File: src/rtl/mdu_pkg.sv
// Shared encodings for the iterative multiply/divide unit.
package mdu_pkg;

    localparam logic [2:0] OP_NOP   = 3'b000;
    localparam logic [2:0] OP_MULT  = 3'b001;
    localparam logic [2:0] OP_MULTU = 3'b010;
    localparam logic [2:0] OP_DIV   = 3'b011;
    localparam logic [2:0] OP_DIVU  = 3'b100;
    localparam logic [2:0] OP_MTHI  = 3'b101;
    localparam logic [2:0] OP_MTLO  = 3'b110;

    typedef enum logic [1:0] {
        ST_IDLE,
        ST_MUL,
        ST_DIV,
        ST_FIX
    } state_e;

endpackage

File: src/rtl/mdu_cond_neg.sv
// Combinational conditional two's-complement negation.
module mdu_cond_neg #(
    parameter int unsigned W = 32
) (
    input  logic         neg,
    input  logic [W-1:0] din,
    output logic [W-1:0] dout_c
);

    assign dout_c = neg ? (~din + W'(1)) : din;

endmodule

File: src/rtl/mul_div_unit.sv
// Iterative shift-add multiplier / restoring divider with HI/LO result registers.
module mul_div_unit
    import mdu_pkg::*;
#(
    parameter int unsigned WIDTH = 32,
    parameter int unsigned CNT_W = $clog2(WIDTH + 1)
) (
    input  logic             clock,
    input  logic             reset_n,
    input  logic             start,
    input  logic [2:0]       op,
    input  logic [WIDTH-1:0] rs,
    input  logic [WIDTH-1:0] rt,
    output logic             busy,
    output logic             done,
    output logic             div_by_zero,
    output logic [WIDTH-1:0] hi,
    output logic [WIDTH-1:0] lo
);

    localparam int unsigned W2 = 2 * WIDTH;

    state_e           state_q, state_d;
    logic [CNT_W-1:0] cnt_q, cnt_d;
    logic [W2-1:0]    acc_q, acc_d;
    logic [WIDTH-1:0] b_q, b_d;
    logic             neg_lo_q, neg_lo_d;
    logic             neg_hi_q, neg_hi_d;
    logic             is_div_q, is_div_d;
    logic             dz_q, dz_d;
    logic [WIDTH-1:0] hi_q, hi_d;
    logic [WIDTH-1:0] lo_q, lo_d;
    logic             busy_q, busy_d;
    logic             done_q, done_d;
    logic             dbz_q, dbz_d;

    logic             signed_op_c;
    logic [WIDTH-1:0] abs_a_c, abs_b_c;
    logic [W2-1:0]    fix_full_c;
    logic [WIDTH-1:0] fix_rem_c;
    logic [WIDTH:0]   mul_sum_c;
    logic [WIDTH:0]   div_shift_c;
    logic [WIDTH:0]   div_diff_c;
    logic             q_bit_c;
    logic [WIDTH-1:0] rem_new_c;

    assign signed_op_c = (op == OP_MULT) || (op == OP_DIV);

    mdu_cond_neg #(.W(WIDTH)) u_abs_a (
        .neg    (signed_op_c & rs[WIDTH-1]),
        .din    (rs),
        .dout_c (abs_a_c)
    );

    mdu_cond_neg #(.W(WIDTH)) u_abs_b (
        .neg    (signed_op_c & rt[WIDTH-1]),
        .din    (rt),
        .dout_c (abs_b_c)
    );

    // Full-width fix serves the product; its low half is also the negated quotient.
    mdu_cond_neg #(.W(W2)) u_fix_full (
        .neg    (neg_lo_q),
        .din    (acc_q),
        .dout_c (fix_full_c)
    );

    mdu_cond_neg #(.W(WIDTH)) u_fix_rem (
        .neg    (neg_hi_q),
        .din    (acc_q[W2-1:WIDTH]),
        .dout_c (fix_rem_c)
    );

    // Datapath step terms: acc = {upper, lower}; lower holds multiplier/quotient bits.
    assign mul_sum_c   = {1'b0, acc_q[W2-1:WIDTH]} + (acc_q[0] ? {1'b0, b_q} : {(WIDTH+1){1'b0}});
    assign div_shift_c = acc_q[W2-1:WIDTH-1];
    assign div_diff_c  = div_shift_c - {1'b0, b_q};
    assign q_bit_c     = (div_shift_c >= {1'b0, b_q});
    assign rem_new_c   = q_bit_c ? div_diff_c[WIDTH-1:0] : div_shift_c[WIDTH-1:0];

    always_comb begin
        state_d  = state_q;
        cnt_d    = cnt_q;
        acc_d    = acc_q;
        b_d      = b_q;
        neg_lo_d = neg_lo_q;
        neg_hi_d = neg_hi_q;
        is_div_d = is_div_q;
        dz_d     = dz_q;
        hi_d     = hi_q;
        lo_d     = lo_q;
        busy_d   = busy_q;
        done_d   = 1'b0;
        dbz_d    = 1'b0;

        case (state_q)
            ST_IDLE: begin
                if (start) begin
                    case (op)
                        OP_MULT, OP_MULTU, OP_DIV, OP_DIVU: begin
                            acc_d    = {{WIDTH{1'b0}}, abs_a_c};
                            b_d      = abs_b_c;
                            is_div_d = (op == OP_DIV) || (op == OP_DIVU);
                            neg_lo_d = signed_op_c & (rs[WIDTH-1] ^ rt[WIDTH-1]);
                            neg_hi_d = signed_op_c & rs[WIDTH-1] & is_div_d;
                            dz_d     = is_div_d && (rt == '0);
                            cnt_d    = CNT_W'(WIDTH);
                            busy_d   = 1'b1;
                            state_d  = is_div_d ? ST_DIV : ST_MUL;
                        end
                        OP_MTHI: hi_d = rs;
                        OP_MTLO: lo_d = rs;
                        default: ;
                    endcase
                end
            end
            ST_MUL: begin
                acc_d = {mul_sum_c, acc_q[WIDTH-1:1]};
                cnt_d = cnt_q - CNT_W'(1);
                if (cnt_q == CNT_W'(1)) state_d = ST_FIX;
            end
            ST_DIV: begin
                acc_d = {rem_new_c, acc_q[WIDTH-2:0], q_bit_c};
                cnt_d = cnt_q - CNT_W'(1);
                if (cnt_q == CNT_W'(1)) state_d = ST_FIX;
            end
            ST_FIX: begin
                if (is_div_q) begin
                    lo_d  = dz_q ? {WIDTH{1'b1}} : fix_full_c[WIDTH-1:0];
                    hi_d  = fix_rem_c;
                    dbz_d = dz_q;
                end else begin
                    {hi_d, lo_d} = fix_full_c;
                end
                done_d  = 1'b1;
                busy_d  = 1'b0;
                state_d = ST_IDLE;
            end
            default: state_d = ST_IDLE;
        endcase
    end

    always_ff @(posedge clock or negedge reset_n) begin
        if (!reset_n) begin
            state_q  <= ST_IDLE;
            cnt_q    <= '0;
            acc_q    <= '0;
            b_q      <= '0;
            neg_lo_q <= 1'b0;
            neg_hi_q <= 1'b0;
            is_div_q <= 1'b0;
            dz_q     <= 1'b0;
            hi_q     <= '0;
            lo_q     <= '0;
            busy_q   <= 1'b0;
            done_q   <= 1'b0;
            dbz_q    <= 1'b0;
        end else begin
            state_q  <= state_d;
            cnt_q    <= cnt_d;
            acc_q    <= acc_d;
            b_q      <= b_d;
            neg_lo_q <= neg_lo_d;
            neg_hi_q <= neg_hi_d;
            is_div_q <= is_div_d;
            dz_q     <= dz_d;
            hi_q     <= hi_d;
            lo_q     <= lo_d;
            busy_q   <= busy_d;
            done_q   <= done_d;
            dbz_q    <= dbz_d;
        end
    end

    assign busy        = busy_q;
    assign done        = done_q;
    assign div_by_zero = dbz_q;
    assign hi          = hi_q;
    assign lo          = lo_q;

endmodule

File: config.mk
export PLATFORM = ihp-sg13g2
export DESIGN_NAME = mul_div_unit
export DESIGN_NICKNAME = d
export VERILOG_FILES = /design/src/rtl/mdu_pkg.sv /design/src/rtl/mdu_cond_neg.sv /design/src/rtl/mul_div_unit.sv
export SDC_FILE = /design/constraint.sdc
export NUM_CORES = 1
export LEC_CHECK = 0
export ABC_AREA = 1
export CORE_MARGIN = 35
export CORE_UTILIZATION = 55
export CTS_BUF_LIST = sg13g2_buf_4 sg13g2_buf_8
export CTS_CLUSTER_SIZE = 7
export DETAILED_ROUTE_END_ITERATION = 16
export DONT_BUFFER_PORTS = 1
export PLACE_DENSITY = 0.72
export RECOVER_POWER = 50
export SLEW_MARGIN = 20
export SYNTH_ARGS = -nofsm -noshare
export SYNTH_HDL_FRONTEND = slang
export SYNTH_SLANG_ARGS = --single-unit
File: constraint.sdc
create_clock -name clock -period 8.55 [get_ports clock]
set_input_delay 1.71 -clock clock [delete_from_list [all_inputs] [get_ports clock]]
set_output_delay 1.71 -clock clock [all_outputs]
set_load 0.01 [all_outputs]
# Yosys cells after proc, flatten, opt, wreduce, memory -nomap -nowiden
# Cells that the tools add are included.
# word_totals
regBits	175
out_inout_bits	67
input_bits	70
# classes
n_eq_ne	15
muxes	32
reduce_logical	17
bitwise	9
addsub	7
magnitude_cmp	1
# op_table
op	n
$mux 32	12
$mux 64	3
$pmux 64 s3	1
$pmux 32 s2	2
$add 32x1->32 const B	3
$not 32->32	3
$add 64x1->64 const B	1
$not 64->64	1
$add 32x32->33	1
$ge 33x32->1	1
$logic_not 32->1	1
$sub 32x32->32	1
$reduce_and 3->1	7
$mux 6	2
$pmux 6 s2	1
$eq 3x3->1 const B	3
$mux 2	4
$ne 2x1->1 const B	4
$eq 3x2->1 const B	2
$eq 6x1->1 const B	1
$pmux 2 s3	1
$sub 6x1->6 const B	1
$mux 1	5
$and 1x1->1	4
13 further kinds	16

# Depth between registers and ports, before layout
# Gate-level depths: netlist of the first run.
# depth
ltp_word	7
depth_mapped	44
ltp_nobuf	43

# Hierarchy
# A second synthesis of the first run with hierarchy kept.
# unflattened
hier_cells	2207
hier_area_um2	27719.1
# modules_own_cells
module	seq_area_each_um2	area_each_um2	cells_per_inst	instances
mul_div_unit	8573.0	21671.7	1570	1
mdu_cond_neg (u_abs_a ...)	0.0	1173.9	126	3
mdu_cond_neg (u_fix_full)	0.0	2525.6	259	1

# Worst setup path before layout of the first run
# OpenSTA, ideal clock, no wires.
# synth_path
path_type	in2reg
from	in rs[0]
to	reg acc_q[31]
t_required_ns	8.421
arrival_time_ns	4.370
cell_stages	44
setup_time_ns	0.129
path_buffers	1
setup_slack_ns	4.051
path_cell_list	buf_8 nor2_2 nand3_1 nor2_2 inv_2 nor2_2 inv_2 nor2_2 nand3_1 nor2_2 inv_2 nor2_2 inv_2 nor2_2 nand2_2 nor2_2 inv_2 nor2_2 [8 not listed] inv_2 nor2_2 inv_2 nor2_2 nand2_2 nor2_2 inv_2 nor2_2 inv_2 nor2_2 inv_2 nor2_2 nand2_2 nor2_2 nand2_2 o21ai_1 nand3_1 a22oi_1
# synth_via
elab_chain_cells	6
# synth_rtl
item	line_no	rtl
from (decl)	mul_div_unit.sv:12	input logic [WIDTH-1:0] rs,
$not 32->32	mdu_cond_neg.sv:10	assign dout_c = neg ? (~din + W'(1)) : din;
$add 32x1->32	mdu_cond_neg.sv:10	
$mux 32	mdu_cond_neg.sv:10	
$mux 64	mul_div_unit.sv:99	case (op)
$mux 64	mul_div_unit.sv:98	if (start) begin
$pmux 64 s3	mul_div_unit.sv:96	case (state_q)
to (signal assigned)	mul_div_unit.sv:147	acc_q <= '0;
to (signal assigned)	mul_div_unit.sv:161	acc_q <= acc_d;
to (decl)	mul_div_unit.sv:25	logic [W2-1:0] acc_q, acc_d;
# Every way passes these cells. The select of a mux whose other input is x is not followed.
# A chain may end at the register's enable or synchronous reset.

# Final worst setup path of the first run
# layout_path
from	in rt[0]
to	reg b_q[31]
# layout_via
elab_chain_cells	3
# layout_rtl
item	line_no	rtl
from (decl)	mul_div_unit.sv:13	input logic [WIDTH-1:0] rt,
$not 32->32	mdu_cond_neg.sv:10	
$add 32x1->32	mdu_cond_neg.sv:10	
$mux 32	mdu_cond_neg.sv:10	
to (signal assigned)	mul_div_unit.sv:148	b_q <= '0;
to (signal assigned)	mul_div_unit.sv:162	b_q <= b_d;
to (decl)	mul_div_unit.sv:26	logic [WIDTH-1:0] b_q, b_d;
# Every way passes these cells.

==> tab_implementation.tex, run 1 <==
\begin{tabular}{lr}
\hline
Metric & Value \\
\hline
\multicolumn{2}{l}{\textbf{Outcome}} \\
\quad Outcome & finished, violations left \\
\quad Failing checks & fanout limit \\
\multicolumn{2}{l}{\textbf{Routing}} \\
\quad Final wirelength & 57,500 µm \\
\quad Metal3 routed wirelength & about 27,000 µm \\
\quad Metal2 wire length & 27,100 µm \\
\quad Vias & around 13,000 \\
\quad Per-cell via count in the routed design & 6.58 \\
\quad Count of nets left with antenna violations after detail routing & 0 \\
\quad Final routed DRC violation total & 0 \\
\quad Router iterations before antenna repair & 5 \\
\quad Wire per inst & 28.3 µm \\
\quad Wire length on Metal4 & 3460 µm \\
\quad Starting DRT DRC Count & 838 \\
\multicolumn{2}{l}{\textbf{Clock tree}} \\
\quad Clock transition at the registers of the reported paths & 30 ps \\
\quad Number of setup buffers added after CTS & 0 \\
\quad Number of sinks on the clock net & 175 \\
\quad \# hold bufs at CTS & 0 \\
\quad CTS tree & built \\
\quad Total number of H-tree levels & 5 \\
\quad Max Buffers Root-to-Sink & 3 \\
\quad Number of clock buffers inserted by TritonCTS & 49 \\
\quad Clock Root Buffer & buf\_8 \\
\quad Number of gates resized after CTS & 0 \\
\quad Insertion delay to the later sink of the worst-skew pair & 310 ps \\
\multicolumn{2}{l}{\textbf{Logic synthesis}} \\
\quad Number of instances in the synthesized netlist & approximately 2,000 \\
\quad Synthesized Nets & 2,098 \\
\quad Area share of the largest cell type after synthesis & 34.0\% \\
\quad Post-Syn Area & $\sim$25,000 µm² \\
\quad Number of warnings issued by yosys & 1 \\
\quad Leading area contributor after synthesis & dfrbpq\_1 \\
\quad Total of flip-flops plus latches after synthesis & 175 \\
\quad Average cell area after synthesis & 12.4 µm² \\
\quad Unique masters post-synth & 32 \\
\quad Sequential area share after synthesis & 34.0\% \\
\quad Synth area leaders & dfrbpq\_1 34\%, a21oi\_1 6.9\%, nand2\_1 6.4\% \\
\multicolumn{2}{l}{\textbf{Worst hold path}} \\
\quad Type of the most critical hold path & flop to flop \\
\quad Hold Crit Depth & 2 \\
\multicolumn{2}{l}{\textbf{Final layout}} \\
\quad Fraction of layout cells with a size suffix above 1 & under 10\% \\
\quad Layout net count & 2,085 \\
\quad Filler Cell Count & roughly 2,600 \\
\quad Antenna fix cells & 0 \\
\quad Post-synthesis to final-layout area growth & 0.878\% \\
\quad Area of all placed cells without fillers & 25,400 µm² \\
\multicolumn{2}{l}{\textbf{Floorplanning}} \\
\quad Number of placement rows & 55 \\
\quad Count of inserted tapcells & 0 \\
\quad I/O Pins & approximately 140 \\
\quad Floorplan die width & 284 µm \\
\quad Starting Density & 56.7\% \\
\quad Area of the core & 44,500 µm² \\
\quad Floorplan die area & approximately 81,000 µm² \\
\quad Die height & about 280 µm \\
\multicolumn{2}{l}{\textbf{Setup path}} \\
\quad Category of the critical setup timing path & primary input to flop \\
\quad CP top delay family & simple AND/OR/NAND/NOR gates \\
\quad Endpoint of the worst-slack reg-to-reg timing path & acc\_q[38] \\
\quad Element type at the critical path start & primary input \\
\quad Nature of the critical path endpoint & flop \\
\quad Launch point of the critical path & rt[0] \\
\quad Data arrival, critical path & 4850 ps \\
\quad Slack of the worst reg-to-reg path & 4370 ps \\
\quad Depth of the worst register-to-register path & slightly above 40 \\
\quad Maximum net fanout on the critical path & 3 \\
\quad Required time reported for the critical path endpoint & between 8000 and 9000 ps \\
\quad Logic depth of the worst setup path including buffers & 32 \\
\quad Worst path max stage delay & between 200 and 300 ps \\
\quad Worst path bufs/invs & 9 \\
\quad Critical Path End & b\_q[31] \\
\quad Slowest stage cell, crit path & nor4\_1 \\
\quad Critical R2R Launch & acc\_q[31] \\
\multicolumn{2}{l}{\textbf{Power and ir drop}} \\
\quad Leakage power total & 1300 nW \\
\quad Power density relative to cell area & approximately 190 nW/µm² \\
\quad Maximum ir drop on the vdd rail & 2.85 mV \\
\multicolumn{2}{l}{\textbf{STA}} \\
\quad Final count of negative-setup-slack endpoints & 0 \\
\quad Setup repair after global routing missed its margin & no \\
\quad Final period utilization & 54.7\% \\
\quad Pins over their fanout limit & 1 \\
\quad Slew Limit Fails & 0 \\
\quad Final count of hold timing violations & 0 \\
\quad Period minus WS final & about 4700 ps \\
\quad Final worst clock skew & 8.80 ps \\
\quad Achievable clock frequency & 214 MHz \\
\quad Slew @ Worst Pin & 656 ps \\
\quad Headroom to the max-slew limit & 73.8\% \\
\quad Final total negative setup slack & 0 ps \\
\multicolumn{2}{l}{\textbf{Placed design}} \\
\quad Post-detail-place hpwl & 46,000 µm \\
\quad Area after detailed placement & 24,200 µm² \\
\quad PortBufs & 0 \\
\quad Routability-driven placement congestion ratio & 0.518 \\
\multicolumn{2}{l}{\textbf{Global route}} \\
\quad Global router's overall resource usage & 9.05\% \\
\quad Largest net degree at the start of global routing & between 150 and 200 \\
\quad Wire length of the first global-routing pass & 86,700 µm \\
\quad Number of global-route vias before repair & 12,778 \\
\quad Overall overflow remaining after global route & 0 \\
\quad Initial antenna violation count & 0 \\
\multicolumn{2}{l}{\textbf{Job}} \\
\quad Number of max-cap violations & 0 \\
\hline
\end{tabular}
==> registers in the layout, indices dropped and copies added, names as in the netlist <==
register	cells
div_by_zero	1
dz_q	1
cnt_q	6
done	1
lo	32
acc_q	64
busy	1
is_div_q	1
neg_lo_q	1
b_q	32
hi	32
neg_hi_q	1
state_q	2
==> area by class of cell <==
type	count	area [µm²]	share of cell area, %
Multi-Input combinational cell	1415	13300	52.3
Inverter	254	1450	5.68
Sequential cell	175	8570	33.7
Timing Repair Buffer	120	871	3.42
Clock buffer	49	1160	4.54
Clock inverter	15	81.6	0.321
==> per-layer routing <==
layer	up-vias	track usage, %	part of all wire (%)
Metal5	-	0	0.019
Metal2	6028	20.9	47
Metal4	4	0.728	6.0
Metal3	471	15.2	47
Metal1	6850	-	-
==> cell usage in the layout (no fill, tap or decap) <==
master,instances
nor2_2,31
nand2_2,17
nand3b_1,41
a21oi_2,6
a22oi_1,114
and3_1,4
xor2_1,14
nand2_1,221
mux2_2,1
buf_8,49
inv_4,1
nand2b_1,47
nor4_2,3
a221oi_1,33
buf_1,120
inv_1,236
xnor2_1,74
a21o_1,3
o21ai_1,157
nand4_1,3
a21oi_1,191
nor2b_1,31
dfrbpq_1,175
nand3_1,168
nor3_2,3
nor3_1,41
inv_2,32
nor4_1,7
nor2_1,205
==> Yosys cell counts <==
cell / number
nand2_1: 221
nor4_1: 7
nor3_2: 3
buf_16: 3
buf_2: 8
a21oi_1: 191
buf_1: 141
dfrbpq_1: 175
nor3_1: 41
a221oi_1: 33
nand3_1: 168
nor2b_1: 31
inv_4: 1
buf_4: 11
inv_1: 221
nand2_2: 17
nand4_1: 3
a22oi_1: 114
nor4_2: 3
mux2_2: 1
nor2_2: 31
xor2_1: 14
inv_2: 32
xnor2_1: 74
a21oi_2: 6
nor2_1: 205
a21o_1: 3
nand2b_1: 47
o21ai_1: 157
nand3b_1: 41
buf_8: 21
and3_1: 4
==> logic make-up after synthesis <==
group | after synthesis | share of synthesized area [%]
muxes | 1 | 0.0792
xor gates and xnor gates | 88 | 5.07
DFF | 175 | 34.0
AOI/OAI and AO/OA | 504 | 19.8
buffers and inverters | 438 | 13.2
and+or+nand+nor | 822 | 27.8
==> power by group <==
part / internal (mW) / total, mW / switching (mW)
combinational: 0.788 / 2.12 / 1.33
sequential: 1.67 / 2.01 / 0.343
clock: 0.425 / 0.687 / 0.261
==> worst min path at each step <==
stage               startpoint       end  slack (ps)
floorplan             cnt_q[2]  cnt_q[2]         270
global placement      cnt_q[2]  cnt_q[2]         290
detailed placement    neg_hi_q  neg_hi_q         290
CTS                   cnt_q[2]  cnt_q[2]         300
global route          cnt_q[2]  cnt_q[2]         310
finish                cnt_q[2]  cnt_q[2]         300
==> stage by stage <==
| step | hold WS (ps) | cells | setup slack [ps] | power (mW) | util (%) |
|---|---|---|---|---|---|
| 2_1_floorplan | 272 | 2028 | 4050 | 3.71 | - |
| 3_3_place_gp | 290 | 1964 | 3660 | 4.05 | 54.4 |
| 3_5_place_dp | 294 | 1964 | 3560 | 4.11 | 54.4 |
| 4_1_cts | 302 | 2028 | 3890 | 4.80 | 57.2 |
| 5_1_grt | 315 | 2028 | 3450 | 5.15 | 57.2 |
| 6_report | 296 | 2028 | 3870 | 4.82 | 57.2 |
==> worst min-delay path, cell delays in order, from the launching register on <==
cell and delay (ps):
dfrbpq_1 170, nand3_1 40, o21ai_1 40
No activity file was read; power rests on OpenSTA's default activity.
==> inputs of run 2 (changes only) <==
Settings changed: PLACE_DENSITY 0.72 to 0.75.
Clock period 8.55 ns to 4.2 ns, I/O delays scaled along.
==> tab_implementation.tex, run 2 (synthesized netlist as in run 1, its figures left out) <==
\begin{tabular}{lr}
\hline
Metric & Value \\
\hline
\multicolumn{2}{l}{\textbf{Final layout}} \\
\quad Layout net count & 2,098 (was 2,085) \\
\quad Largest Register & acc\_q (unchanged) \\
\quad Most common cell after layout, fill and taps aside & inv\_1 (unchanged) \\
\quad Largest register FFs & 64 (unchanged) \\
\quad Area of all placed cells without fillers & 25,600 µm² (was 25,400 µm²) \\
\quad Filler Cell Count & 2,506 (was 2,565) \\
\quad Most frequent cells in the layout & 236 x inv\_1, 221 x nand2\_1, 205 x nor2\_1, 190 x a21oi\_1, 175 x dfrbpq\_1 (was 236 x inv\_1, 221 x nand2\_1, 205 x nor2\_1, 191 x a21oi\_1, 175 x dfrbpq\_1) \\
\quad Post-synthesis to final-layout area growth & 1.35\% (was 0.878\%) \\
\quad Area of the multi-input gates & 13,300 µm² (about the same) \\
\quad Post-Route Utilization & 57.4\% (was 57.2\%) \\
\quad Final standard cell count with taps included and fillers excluded & 2,041 (was 2,028) \\
\quad Sequential cell area in the final layout & 8570 µm² (unchanged) \\
\quad Antenna fix cells & 0 (unchanged) \\
\quad Fraction of layout cells with a size suffix above 1 & 7.45\% (was 7.05\%) \\
\multicolumn{2}{l}{\textbf{Placed design}} \\
\quad Routability-driven placement congestion ratio & 0.537 (was 0.518) \\
\quad Post-detail-place hpwl & 46,800 µm (was 46,000 µm) \\
\quad Cell count after placement & 1,976 (was 1,964) \\
\quad Worst slack at placement & 116 ps (was 3560 ps) \\
\quad PortBufs & 0 (unchanged) \\
\quad Area after detailed placement & 24,300 µm² (was 24,200 µm²) \\
\multicolumn{2}{l}{\textbf{Clock tree}} \\
\quad Max Buffers Root-to-Sink & 3 (unchanged) \\
\quad Clock transition at the registers of the reported paths & 30 ps (about the same) \\
\quad Total number of H-tree levels & 5 (unchanged) \\
\quad \# hold bufs at CTS & 0 (unchanged) \\
\quad CTS tree & built (unchanged) \\
\quad Number of clock buffers inserted by TritonCTS & 49 (unchanged) \\
\quad Number of sinks on the clock net & 175 (unchanged) \\
\quad Clock Root Buffer & buf\_8 (unchanged) \\
\quad Insertion delay to the later sink of the worst-skew pair & 310 ps (about the same) \\
\multicolumn{2}{l}{\textbf{Routing}} \\
\quad Count of nets left with antenna violations after detail routing & 0 (unchanged) \\
\quad Wire per inst & 28.8 µm (was 28.3 µm) \\
\quad Final routed DRC violation total & 0 (unchanged) \\
\quad Metal2 wire length & 27,400 µm (was 27,100 µm) \\
\quad Starting DRT DRC Count & 981 (was 838) \\
\quad Router iterations before antenna repair & 5 (unchanged) \\
\quad Per-cell via count in the routed design & 6.78 (was 6.58) \\
\quad Wire length on Metal4 & 4460 µm (was 3460 µm) \\
\quad Vias & 13,835 (was 13,353) \\
\quad Metal3 routed wirelength & 26,700 µm (was 26,900 µm) \\
\quad Final wirelength & 58,700 µm (was 57,500 µm) \\
\multicolumn{2}{l}{\textbf{Global route}} \\
\quad Largest net degree at the start of global routing & 176 (unchanged) \\
\quad Initial antenna violation count & 0 (unchanged) \\
\quad Number of global-route vias before repair & 12,982 (was 12,778) \\
\quad Global router's overall resource usage & 9.28\% (was 9.05\%) \\
\quad Overall overflow remaining after global route & 0 (unchanged) \\
\quad Wire length of the first global-routing pass & 88,900 µm (was 86,700 µm) \\
\multicolumn{2}{l}{\textbf{Outcome}} \\
\quad Outcome & finished, violations left (unchanged) \\
\quad Failing checks & fanout limit (unchanged) \\
\multicolumn{2}{l}{\textbf{Floorplanning}} \\
\quad Number of placement rows & 55 (unchanged) \\
\quad Area of the core & 44,500 µm² (unchanged) \\
\quad Floorplan die width & 284 µm (unchanged) \\
\quad Floorplan die area & 80,700 µm² (unchanged) \\
\quad Die height & 284 µm (unchanged) \\
\quad Starting Density & 56.7\% (unchanged) \\
\quad Count of inserted tapcells & 0 (unchanged) \\
\quad I/O Pins & 137 (unchanged) \\
\multicolumn{2}{l}{\textbf{STA}} \\
\quad Final count of negative-setup-slack endpoints & 0 (unchanged) \\
\quad Final worst clock skew & 9.88 ps (was 8.80 ps) \\
\quad Final total negative setup slack & 0 ps (unchanged) \\
\quad Period minus WS final & 3880 ps \\
\quad Slew Limit Fails & 0 (unchanged) \\
\quad Pins over their fanout limit & 1 (unchanged) \\
\quad Final worst hold slack & 301 ps (was 296 ps) \\
\quad Slew @ Worst Pin & 577 ps (was 656 ps) \\
\quad Setup repair after global routing missed its margin & no (unchanged) \\
\quad Achievable clock frequency & $\sim$260 MHz \\
\quad Worst path setup slack after routing & 322 ps (was 3870 ps) \\
\quad Final count of hold timing violations & 0 (unchanged) \\
\quad Final period utilization & a little over 90\% \\
\quad Headroom to the max-slew limit & 77.0\% (was 73.8\%) \\
\multicolumn{2}{l}{\textbf{Worst hold path}} \\
\quad Type of the most critical hold path & flop to flop (unchanged) \\
\multicolumn{2}{l}{\textbf{Setup path}} \\
\quad Element type at the critical path start & primary input (unchanged) \\
\quad Slowest stage cell, crit path & nand3\_1 (was nor4\_1) \\
\quad Most used cell, CP & nor2\_2 \\
\quad Worst path bufs/invs & 13 (was 9) \\
\quad Maximum net fanout on the critical path & 4 (was 3) \\
\quad Nature of the critical path endpoint & flop (unchanged) \\
\quad Data arrival, critical path & 4050 ps (was 4850 ps) \\
\quad Worst path max stage delay & 160 ps (was 270 ps) \\
\quad Category of the critical setup timing path & primary input to flop (unchanged) \\
\quad CP top delay family & simple AND/OR/NAND/NOR gates (unchanged) \\
\quad Required time reported for the critical path endpoint & 4380 ps (was 8730 ps) \\
\multicolumn{2}{l}{\textbf{Power and ir drop}} \\
\quad Leakage power total & 1300 nW (about the same) \\
\quad Total power & 9.89 mW (was 4.82 mW) \\
\quad Power density relative to cell area & 387 nW/µm² (was 189 nW/µm²) \\
\quad Maximum ir drop on the vdd rail & 17.6 mV (was 2.85 mV) \\
\multicolumn{2}{l}{\textbf{Job}} \\
\quad Number of max-cap violations & 0 (unchanged) \\
\hline
\end{tabular}
[run 2: cell type report]
| cell class | count | share of cell area (%) |
|---|---|---|
| flip-flops and latches | 175 | 33.5 |
| clock inverters | 15 | 0.319 |
| repair buffers | 133 | 3.85 |
| multi-input cells | 1415 | 52.1 |
| inverters | 254 | 5.66 |
| clock buffers | 49 | 4.52 |
[run 2: tightest hold or removal path: cells and delay by family, from the launching register on]
family / cells / cell delay [ps]
DFF: 1 / 180
AOI/OAI and AO/OA: 1 / 40
and+or+nand+nor: 1 / 50
[run 2: what timing repair did]
item                                    4_1_cts  5_1_grt
setup buffers                                 0        1
gates resized for setup                       0        6
endpoints found under the setup margin        0       22
[run 2: final timing paths]
kind                          start         to  slack (ps)  cells after the start
hold reg to reg            cnt_q[2]   cnt_q[2]         300                      2
max in group asynchronous   reset_n  acc_q[11]        3380                      0
setup / recovery              rs[1]  acc_q[31]         320                     43
hold / removal             cnt_q[2]   cnt_q[2]         300                      2
setup reg to reg           acc_q[0]  acc_q[63]         370                     38
min in group asynchronous   reset_n    b_q[23]         660                      0
[run 2: where the power goes]
| part | internal (mW) | switching (mW) | total (mW) |
|---|---|---|---|
| Sequential | 3.39 | 0.679 | 4.07 |
| Combinational | 1.63 | 2.78 | 4.41 |
| Clock | 0.866 | 0.538 | 1.40 |
| Total | 5.89 | 3.99 | 9.89 |
[run 2: metal layers]
metal	up-vias	track usage, %	part of all wire [%]
Metal2	6319	21.8	47
Metal5	-	0	0.15
Metal3	640	15.2	46
Metal4	15	0.744	7.6
Metal1	6861	-	-
==> inputs of run 3 (changes only) <==
Settings changed: ABC_AREA 1 to 0, PLACE_DENSITY 0.75 to 0.74.
==> tab_implementation.tex, run 3 <==
\begin{tabular}{lr}
\hline
Metric & Value \\
\hline
\multicolumn{2}{l}{\textbf{Outcome}} \\
\quad Outcome & finished, violations left (unchanged) \\
\quad Failing checks & fanout limit (unchanged) \\
\multicolumn{2}{l}{\textbf{Final layout}} \\
\quad Largest Register & acc\_q (unchanged) \\
\quad Largest register FFs & 64 (unchanged) \\
\quad Fraction of layout cells with a size suffix above 1 & 2.86\% (was 7.45\%) \\
\quad Area of all placed cells without fillers & 29,700 µm² (was 25,600 µm²) \\
\quad Layout net count & 2,365 (was 2,098) \\
\quad Post-Route Utilization & 56.6\% (was 57.4\%) \\
\quad Antenna fix cells & 0 (unchanged) \\
\quad Post-synthesis to final-layout area growth & 0.851\% (was 1.35\%) \\
\quad Most common cell after layout, fill and taps aside & o21ai\_1 (was inv\_1) \\
\quad Most frequent cells in the layout & 309 x o21ai\_1, 270 x nand2\_1, 221 x buf\_1, 175 x dfrbpq\_1, 149 x a21oi\_1 (was 236 x inv\_1, 221 x nand2\_1, 205 x nor2\_1, 190 x a21oi\_1, 175 x dfrbpq\_1) \\
\multicolumn{2}{l}{\textbf{Floorplanning}} \\
\quad Die height & 301 µm (was 284 µm) \\
\quad Starting Density & 56.2\% (was 56.7\%) \\
\quad Floorplan die area & 90,700 µm² (was 80,700 µm²) \\
\quad Count of inserted tapcells & 0 (unchanged) \\
\quad I/O Pins & 137 (unchanged) \\
\quad Number of placement rows & 60 (was 55) \\
\quad Floorplan die width & 301 µm (was 284 µm) \\
\quad Area of the core & 52,400 µm² (was 44,500 µm²) \\
\multicolumn{2}{l}{\textbf{STA}} \\
\quad Final worst hold slack & 292 ps (was 301 ps) \\
\quad Achievable clock frequency & 293 MHz (was 258 MHz) \\
\quad Headroom to the max-slew limit & 57.7\% (was 77.0\%) \\
\quad Slew @ Worst Pin & 1060 ps (was 577 ps) \\
\quad Pins over their fanout limit & 1 (unchanged) \\
\quad Setup repair after global routing missed its margin & no (unchanged) \\
\quad Period minus WS final & 3410 ps (was 3880 ps) \\
\quad Final period utilization & 81.2\% (was 92.3\%) \\
\quad Final count of negative-setup-slack endpoints & 0 (unchanged) \\
\quad Slew Limit Fails & 0 (unchanged) \\
\quad Final count of hold timing violations & 0 (unchanged) \\
\quad Worst path setup slack after routing & 791 ps (was 322 ps) \\
\quad Final total negative setup slack & 0 ps (unchanged) \\
\quad Final worst clock skew & 15.0 ps (was 9.88 ps) \\
\multicolumn{2}{l}{\textbf{Routing}} \\
\quad Vias & 16,278 (was 13,835) \\
\quad Per-cell via count in the routed design & 7.05 (was 6.78) \\
\quad Wire length on Metal4 & 4030 µm (was 4460 µm) \\
\quad Final routed DRC violation total & 0 (unchanged) \\
\quad Count of nets left with antenna violations after detail routing & 0 (unchanged) \\
\quad Wire per inst & 29.9 µm (was 28.8 µm) \\
\quad Starting DRT DRC Count & 1,233 (was 981) \\
\quad Final wirelength & 68,900 µm (was 58,700 µm) \\
\quad Router iterations before antenna repair & 4 (was 5) \\
\quad Highest signal layer in the routed design & Metal5 (unchanged) \\
\quad Metal2 wire length & 32,700 µm (was 27,400 µm) \\
\quad Metal3 routed wirelength & 32,100 µm (was 26,700 µm) \\
\multicolumn{2}{l}{\textbf{Logic synthesis}} \\
\quad Average cell area after synthesis & 12.6 µm² (was 12.4 µm²) \\
\quad Most frequently used cell type in the post-synthesis netlist & o21ai\_1 \\
\quad Main synth FF type & dfrbpq\_1 (unchanged) \\
\quad Most common library cells after synthesis & 309 x o21ai\_1, 270 x nand2\_1, 242 x buf\_1, 175 x dfrbpq\_1, 149 x a21oi\_1 (was 221 x inv\_1, 221 x nand2\_1, 205 x nor2\_1, 191 x a21oi\_1, 175 x dfrbpq\_1) \\
\quad Synthesized Nets & 2,406 (was 2,098) \\
\quad Number of warnings issued by yosys & 1 (unchanged) \\
\quad Area share of the largest cell type after synthesis & 29.2\% (was 34.0\%) \\
\quad Sequential area share after synthesis & 29.2\% (was 34.0\%) \\
\quad Number of instances in the synthesized netlist & 2,336 (was 2,028) \\
\quad Leading area contributor after synthesis & dfrbpq\_1 (unchanged) \\
\quad Total of flip-flops plus latches after synthesis & 175 (unchanged) \\
\quad Synth area leaders & dfrbpq\_1 29\%, o21ai\_1 9.5\%, xnor2\_1 7.1\% (was dfrbpq\_1 34\%, a21oi\_1 6.9\%, nand2\_1 6.4\%) \\
\quad Post-Syn Area & 29,400 µm² (was 25,200 µm²) \\
\quad Unique masters post-synth & 35 (was 32) \\
\multicolumn{2}{l}{\textbf{Placed design}} \\
\quad Routability-driven placement congestion ratio & 0.547 (was 0.537) \\
\quad PortBufs & 0 (unchanged) \\
\quad Post-detail-place hpwl & 55,200 µm (was 46,800 µm) \\
\quad Area after detailed placement & 28,400 µm² (was 24,300 µm²) \\
\quad Worst slack at placement & 866 ps (was 116 ps) \\
\multicolumn{2}{l}{\textbf{Power and ir drop}} \\
\quad Leakage power total & 1550 nW (was 1300 nW) \\
\quad Part of the total power dissipated in combinational logic & 49.7\% (was 44.6\%) \\
\quad Power density relative to cell area & 366 nW/µm² (was 387 nW/µm²) \\
\quad Net switching share of the total power & 41.0\% (was 40.4\%) \\
\quad Total net switching power & 4.45 mW (was 3.99 mW) \\
\quad Maximum ir drop on the vdd rail & 9.56 mV (was 17.6 mV) \\
\quad Share of total power in sequential cells & 37.2\% (was 41.2\%) \\
\quad Power Internal & 6.41 mW (was 5.89 mW) \\
\quad Relative contribution of the clock network to total power & 13.1\% (was 14.2\%) \\
\multicolumn{2}{l}{\textbf{Clock tree}} \\
\quad Clock transition at the registers of the reported paths & 30 ps (about the same) \\
\quad \# hold bufs at CTS & 0 (unchanged) \\
\quad Number of clock buffers inserted by TritonCTS & 49 (unchanged) \\
\quad Total number of H-tree levels & 5 (unchanged) \\
\quad Clock Root Buffer & buf\_8 (unchanged) \\
\quad Number of setup buffers added after CTS & 0 (unchanged) \\
\quad Max Buffers Root-to-Sink & 3 (unchanged) \\
\quad Insertion delay to the later sink of the worst-skew pair & 320 ps (was 310 ps) \\
\quad Number of gates resized after CTS & 0 (unchanged) \\
\quad Number of sinks on the clock net & 175 (unchanged) \\
\quad CTS tree & built (unchanged) \\
\multicolumn{2}{l}{\textbf{Job}} \\
\quad Number of max-cap violations & 0 (unchanged) \\
\multicolumn{2}{l}{\textbf{Global route}} \\
\quad Largest net degree at the start of global routing & 176 (unchanged) \\
\quad Overall overflow remaining after global route & 0 (unchanged) \\
\quad Number of global-route vias before repair & 15,301 (was 12,982) \\
\quad Global router's overall resource usage & 9.68\% (was 9.28\%) \\
\quad Wire length of the first global-routing pass & 105,000 µm (was 88,900 µm) \\
\quad Initial antenna violation count & 0 (unchanged) \\
\multicolumn{2}{l}{\textbf{Setup path}} \\
\quad Data arrival, critical path & 3590 ps (was 4050 ps) \\
\quad Category of the critical setup timing path & flop to flop (was primary input to flop) \\
\quad Depth of the worst register-to-register path & 17 (was 38) \\
\quad Element type at the critical path start & flop (was primary input) \\
\quad Nature of the critical path endpoint & flop (unchanged) \\
\quad Required time reported for the critical path endpoint & 4380 ps (about the same) \\
\quad Maximum net fanout on the critical path & 8 (was 4) \\
\multicolumn{2}{l}{\textbf{Worst hold path}} \\
\quad Hold Crit Depth & 2 (unchanged) \\
\quad Type of the most critical hold path & flop to flop (unchanged) \\
\hline
\end{tabular}
-- run 3: worst max-delay path: stages, from the launching register on --
cell and delay [ps]:
dfrbpq_1 240, buf_1 170, nor2b_1 210, nor3_1 70, a221oi_1 190, o21ai_1 130
a21o_1 160, a221oi_1 180, o21ai_1 130, a221oi_1 360, nor4_1 130, nor4_1 270
nand3_1 440, buf_1 220, buf_1 120, nand3_1 60, xor2_1 110, o21ai_1 70
-- run 3: power by group through the flow --
stage,clock network (mW),logic (mW),registers [mW]
global route,1.49,5.95,4.15
floorplan,0,4.65,3.59
finish,1.42,5.40,4.05
CTS,1.42,5.29,4.07
detailed placement,0,5.27,4.09
global placement,0,5.12,4.06
-- run 3: cell type report --
class / instances / area (µm²)
Clock buffer: 49 / 1160
Clock inverter: 15 / 81.6
Fill cell: 2983 / 22700
Inverter: 105 / 572
Multi-Input combinational cell: 1743 / 17700
Sequential cell: 175 / 8570
Timing Repair Buffer: 221 / 1600
-- run 3: cells by family after synthesis --
| logic type | count (synthesis) | share of synthesized area, % |
|---|---|---|
| XOR/XNOR | 221 | 10.9 |
| buffers and inverters | 418 | 10.8 |
| AO/OA/AOI/OAI | 660 | 23.1 |
| multiplexers | 18 | 1.25 |
| AND/OR/NAND/NOR | 844 | 24.9 |
| flip-flops | 175 | 29.2 |
-- run 3: routing by layer --
layer,GRT usage [%],vias up
Metal2,23.0,7568
Metal5,0,-
Metal4,0.314,16
Metal3,16.1,721
Metal1,-,7973
-- run 3: final timing paths --
kind	from	endpoint	slack, ps
max in group asynchronous	reset_n	neg_hi_q	3210
setup / recovery	b_q[5]	acc_q[41]	790
hold reg to reg	b_q[13]	b_q[13]	290
hold / removal	b_q[13]	b_q[13]	290
min in group asynchronous	reset_n	b_q[27]	680
setup reg to reg	b_q[5]	acc_q[41]	790
-- run 3: through the flow --
step | std cells | total power, mW
after detailed placement | 2244 | 9.36
final | 2308 | 10.9
after global routing | 2308 | 11.6
after CTS | 2308 | 10.8
after floorplan | 2336 | 8.24
after global placement | 2244 | 9.18
